**config.mk**
```make
export PLATFORM = asap7
export DESIGN_NAME = serial_subtractor_flat
export DESIGN_NICKNAME = d
export VERILOG_FILES = /design/src/rtl/serial_subtractor_if.sv /design/src/rtl/serial_subtractor.sv /design/src/flat_wrapper.sv
export SDC_FILE = /design/constraint.sdc
export NUM_CORES = 1
export LEC_CHECK = 0
export ABC_AREA = 1
export BUFFER_PORTS_ARGS = -buffer_cell BUFx2_ASAP7_75t_R
export CAP_MARGIN = 20
export CORE_MARGIN = 0.5
export CORE_UTILIZATION = 56
export CORNER = TC
export DETAILED_ROUTE_END_ITERATION = 10
export PLACE_DENSITY = 0.78
export SKIP_CTS_REPAIR_TIMING = 1
export SLEW_MARGIN = 25
export SYNTH_ARGS = -nofsm -noshare
export SYNTH_HDL_FRONTEND = slang
export SYNTH_SLANG_ARGS = --single-unit
```
**constraint.sdc**
```tcl
# times in ps, capacitances in fF
create_clock -name clk -period 210 [get_ports clk]
set_input_delay 21 -clock clk [delete_from_list [all_inputs] [get_ports clk]]
set_output_delay 21 -clock clk [all_outputs]
set_load 1 [all_outputs]
```
**src/rtl/serial_subtractor_if.sv**
```systemverilog
// Operand/result bundle for the digit-serial subtractor: start/ready request,
// operands in, registered result and done pulse out.
interface serial_subtractor_if #(
  parameter int N = 4
) ();
  logic         start;
  logic [N-1:0] a;
  logic [N-1:0] b;
  logic         bin;
  logic         ready;
  logic [N-1:0] diff;
  logic         bout;
  logic         done;

  modport master (
    output start, a, b, bin,
    input  ready, diff, bout, done
  );

  modport slave (
    input  start, a, b, bin,
    output ready, diff, bout, done
  );
endinterface

```
**src/rtl/serial_subtractor.sv**
```systemverilog
// Digit-serial subtractor: diff = a - b - bin (mod 2^N) with borrow-out,
// DW bits per cycle, LSB digit first; one-cycle done pulse per result.
module serial_subtractor #(
  parameter int N  = 4,
  parameter int DW = 1
) (
  input  logic              clk,
  input  logic              reset,
  serial_subtractor_if.slave bus
);
  localparam int RUNS = N / DW;
  localparam int CW   = (RUNS > 1) ? $clog2(RUNS) : 1;

  localparam logic [0:0] S_IDLE = 1'b0;
  localparam logic [0:0] S_RUN  = 1'b1;

  logic [0:0]    state_q, state_d;
  logic [N-1:0]  a_sh_q, a_sh_d;
  logic [N-1:0]  b_sh_q, b_sh_d;
  logic [N-1:0]  acc_q, acc_d;
  logic          brw_q, brw_d;
  logic [CW-1:0] cnt_q, cnt_d;
  logic [N-1:0]  diff_q, diff_d;
  logic          bout_q, bout_d;
  logic          done_q, done_d;

  logic [DW:0]   digit;
  logic [DW-1:0] d_dig;
  logic          nb;
  logic [N-1:0]  acc_next;

  // NOTE: every signal assigned here gets a default first, so no path can
  // leave one unassigned and infer a latch.
  always_comb begin
    state_d = state_q;
    a_sh_d  = a_sh_q;
    b_sh_d  = b_sh_q;
    acc_d   = acc_q;
    brw_d   = brw_q;
    cnt_d   = cnt_q;
    diff_d  = diff_q;
    bout_d  = bout_q;
    done_d  = 1'b0;

    // One digit of a - b - borrow; the extra top bit is the digit's borrow.
    digit    = {1'b0, a_sh_q[DW-1:0]} - {1'b0, b_sh_q[DW-1:0]} - {{DW{1'b0}}, brw_q};
    nb       = digit[DW];
    d_dig    = digit[DW-1:0];
    acc_next = N'({d_dig, acc_q} >> DW);

    case (state_q)
      S_IDLE: begin
        if (bus.start) begin
          a_sh_d  = bus.a;
          b_sh_d  = bus.b;
          brw_d   = bus.bin;
          acc_d   = '0;
          cnt_d   = '0;
          state_d = S_RUN;
        end
      end
      S_RUN: begin
        acc_d  = acc_next;
        a_sh_d = a_sh_q >> DW;
        b_sh_d = b_sh_q >> DW;
        brw_d  = nb;
        cnt_d  = cnt_q + CW'(1);
        if (cnt_q == CW'(RUNS - 1)) begin
          diff_d  = acc_next;
          bout_d  = nb;
          done_d  = 1'b1;
          state_d = S_IDLE;
        end
      end
      default: state_d = S_IDLE;
    endcase
  end

  // NOTE: state registers use non-blocking assignments so every flop samples
  // the pre-edge values computed above, independent of statement order.
  always_ff @(posedge clk) begin
    if (reset) begin
      state_q <= S_IDLE;
      a_sh_q  <= '0;
      b_sh_q  <= '0;
      acc_q   <= '0;
      brw_q   <= 1'b0;
      cnt_q   <= '0;
      diff_q  <= '0;
      bout_q  <= 1'b0;
      done_q  <= 1'b0;
    end else begin
      state_q <= state_d;
      a_sh_q  <= a_sh_d;
      b_sh_q  <= b_sh_d;
      acc_q   <= acc_d;
      brw_q   <= brw_d;
      cnt_q   <= cnt_d;
      diff_q  <= diff_d;
      bout_q  <= bout_d;
      done_q  <= done_d;
    end
  end

  assign bus.ready = (state_q == S_IDLE);
  assign bus.diff  = diff_q;
  assign bus.bout  = bout_q;
  assign bus.done  = done_q;
endmodule
```
**src/flat_wrapper.sv**
```systemverilog
// flat-port wrapper written by rule: the top's interface ports become plain ports
module serial_subtractor_flat 
#(
  parameter int N  = 4,
  parameter int DW = 1
)
  (clk, reset, bus_start, bus_a, bus_b, bus_bin, bus_ready, bus_diff, bus_bout, bus_done);
  serial_subtractor_if #(.N(N)) bus_i ();
  input  logic clk;
  input  logic reset;
  input wire logic [$bits(bus_i.start)-1:0] bus_start;
  input wire logic [$bits(bus_i.a)-1:0] bus_a;
  input wire logic [$bits(bus_i.b)-1:0] bus_b;
  input wire logic [$bits(bus_i.bin)-1:0] bus_bin;
  output wire logic [$bits(bus_i.ready)-1:0] bus_ready;
  output wire logic [$bits(bus_i.diff)-1:0] bus_diff;
  output wire logic [$bits(bus_i.bout)-1:0] bus_bout;
  output wire logic [$bits(bus_i.done)-1:0] bus_done;
  assign bus_i.start = bus_start;
  assign bus_i.a = bus_a;
  assign bus_i.b = bus_b;
  assign bus_i.bin = bus_bin;
  assign bus_ready = bus_i.ready;
  assign bus_diff = bus_i.diff;
  assign bus_bout = bus_i.bout;
  assign bus_done = bus_i.done;
  serial_subtractor #(.N(N), .DW(DW)) u_core (.clk(clk), .reset(reset), .bus(bus_i));
endmodule
```
==> metrics.txt <==
status=completed; worst-skew pair later-pin latency=47 ps; Placed Cells=171; crit path from=u_core.brw_q$_SDFFE_PP0P_; Leakage=approximately 15 nW; vias in the first global route=approximately 960; post-synthesis register bit count=21; post-route setup TNS=0 ps; Initial Utilization=0.593; Finished Layout Cells=~180; synth unique cells=20; Worst setup EP type=register; count of final setup violators=0; Post-Route WL=~220 um; crit path kind=register to register; Slew @ Worst Pin=70.1 ps; RSZ-0062 raised after global routing=false; P per Cell Area=approximately 12,000 mW/mm2; die area=40.8 um2; die height=roughly 6.4 um; first-pass GRT wire length=between 300 and 400 um; Crit Path Max Fanout=2; WL M4=between 10 and 15 um; CTS tree=built; length of routed wiring on M2=slightly below 90 um; main combinational cell family by area after synthesis=simple AND/OR/NAND/NOR gates; Critical Path AT=about 220 ps; clock sink total=21; clock slew at reported path FFs=roughly 35 ps; Final ANT Viol Nets=0; nets@finish=between 150 and 200; Tcrit/Tclk final=0.911; largest net degree at the start of global routing=21; critical-path cell list=INVx1, FAx1, BUFx3, NAND3x1, AOI21x1; Via Count=between 1,000 and 1,500; Max IR drop VDD=roughly 6.8 mV; post-synthesis compound-gate area fraction=0.235; post-synthesis cell count=118; area delta synth->final=16.0%; worst path bufs/invs=2; HP Class=primary input to register; Max-cap violations=0; die width=between 6 and 7 um; WL M3=111 um; WHS=between 8 and 9 ps; IO Pins=19; CTS Buf Count=3; required time worst endpoint=between 200 and 250 ps; xor and xnor area share after synthesis=0; CP Launch Type=register; 1st-iter DRT viols=9; clock root buffer=BUFx2; adder-cell area share of the yosys netlist=0.0126; Fmax=roughly 5.2 GHz; Synth Warn #=1; Final min period=between 150 and 200 ps; drt via density=approximately 5.5; layout cell share with drive strength beyond 1=0.295; Max clock buf depth=2; CP max-delay cell=DFFHQNx1; Detailed Place HPWL=approximately 160 um; Inserted Diodes=0; H-tree level count=1; Layout Utilization=0.687; delay-heaviest family, CP=flip-flops; FF-to-FF Start=u_core.brw_q$_SDFFE_PP0P_; simple-gate share of the synthesized area=0.251; Slew headroom=0.781; port bufs=18; Slew Viols, Final=0; Max Clock Skew=roughly 3.5 ps; Final Hold Fails=0; CP peak stage delay=60 ps; min-delay src=bus_a[3]; FP Rows=19; Post-Syn Area=about 16 um2; routed wire length per instance=approximately 1.2 um; Total Routing Usage GR=0.0721; Remaining Overflow, GRT=0; Filler cells=160; Seq/Total Area, Yosys=0.377; # DRC=0; Tot Pwr=225 uW; CORE AREA=around 27 um2; TritonRoute pass-1 iters=2; syn avg cell area=between 0.1 and 0.15 um2; Final GP Congestion=0.474; Post-Syn Nets=131
registers in the layout, indices dropped and copies added (netlist names):
register and cells:
u_core.a_sh_q 4, u_core.b_sh_q 4, u_core.bus.diff 4, u_core.acc_q 3, u_core.cnt_q 2, u_core.brw_q 1
u_core.bus.bout 1, u_core.bus.done 1, u_core.state_q 1
final cells by class:
cell class | count | area [um2] | area share
multi-input cells | 73 | 8.11 | 0.430
flip-flops and latches | 21 | 6.12 | 0.325
clock buffers | 4 | 0.292 | 0.0155
repair buffers | 31 | 2.38 | 0.126
inverters | 17 | 0.846 | 0.0449
well taps | 38 | 1.11 | 0.0588
final timing paths:
check / endpoint / slack, ps / depth (start not counted)
worst max register to register: u_core.bus.diff[3]$_SDFFE_PP0P_ / 19 / 5
worst max-delay path: u_core.bus.diff[3]$_SDFFE_PP0P_ / 19 / 5
worst min register to register: u_core.a_sh_q[3]$_SDFFE_PP0P_ / 60 / 1
worst min-delay path: u_core.a_sh_q[3]$_SDFFE_PP0P_ / 8 / 4
metal layers:
metal / track usage / part of all wire / vias to the layer above
M4: 0.0204 / 0.054 / 11
M7: 0 / 0 / -
M6: 0 / 0 / 0
M5: 0.0326 / 0.045 / 0
M1: - / - / 434
M2: 0.158 / 0.39 / 524
M3: 0.144 / 0.50 / 37
stage by stage:
step	area [um2]	setup WS [ps]
global placement	17.9	25.4
CTS	18.2	18.2
global route	18.9	9.30
finish	18.9	18.6
floorplan	16.3	26.0
detailed placement	17.9	22.2
where the power goes:
| part | switching [mW] | internal, mW |
|---|---|---|
| clock network | 0.0358 | 0.0195 |
| logic | 0.0252 | 0.0173 |
| registers | 0.00375 | 0.123 |
| total | 0.0647 | 0.160 |
cells in the mapped netlist:
| cell | count | area share |
|---|---|---|
| NAND3x1 | 5 | 0.049 |
| INVx1 | 16 | 0.043 |
| BUFx3 | 2 | 0.011 |
| BUFx6f | 1 | 0.0090 |
| NOR2x2 | 1 | 0.0090 |
| AND2x2 | 4 | 0.022 |
| AOI211x1 | 3 | 0.032 |
| BUFx12f | 3 | 0.048 |
| OAI22x1 | 1 | 0.0090 |
| AND3x2 | 1 | 0.0063 |
| NAND2x1 | 7 | 0.038 |
| NAND2x2 | 1 | 0.0090 |
| OAI21x1 | 7 | 0.050 |
| FAx1 | 1 | 0.013 |
| AOI21x1 | 20 | 0.14 |
| INVx8 | 1 | 0.0090 |
| DFFHQNx1 | 21 | 0.38 |
| NOR2x1 | 12 | 0.065 |
| BUFx2 | 1 | 0.0045 |
| OR3x1 | 10 | 0.054 |
logic make-up (layout without fill, tap and decap cells):
| kind of cell | Yosys count | after routing |
|---|---|---|
| simple gates | 41 | 41 |
| fa+ha+maj | 1 | 1 |
| flops | 21 | 21 |
| compound gates | 31 | 31 |
| buf+inv | 24 | 52 |
worst min-delay path, stage by stage:
cell and delay (ps):
BUFx2 15, BUFx2 18, NOR2x1 11, AOI211x1 10
placed cells by master (no fill, tap or decap):
cell       n
BUFx2     31
DFFHQNx1  21
AOI21x1   20
INVx1     16
NOR2x1    12
OR3x1     10
NAND2x1    7
OAI21x1    7
NAND3x1    5
AND2x2     4
AOI211x1   3
BUFx3      3
INVx8      1
NOR2x2     1
NAND2x2    1
AND3x2     1
OAI22x1    1
FAx1       1
BUFx6f     1
Power figures use the tool's default switching activity.
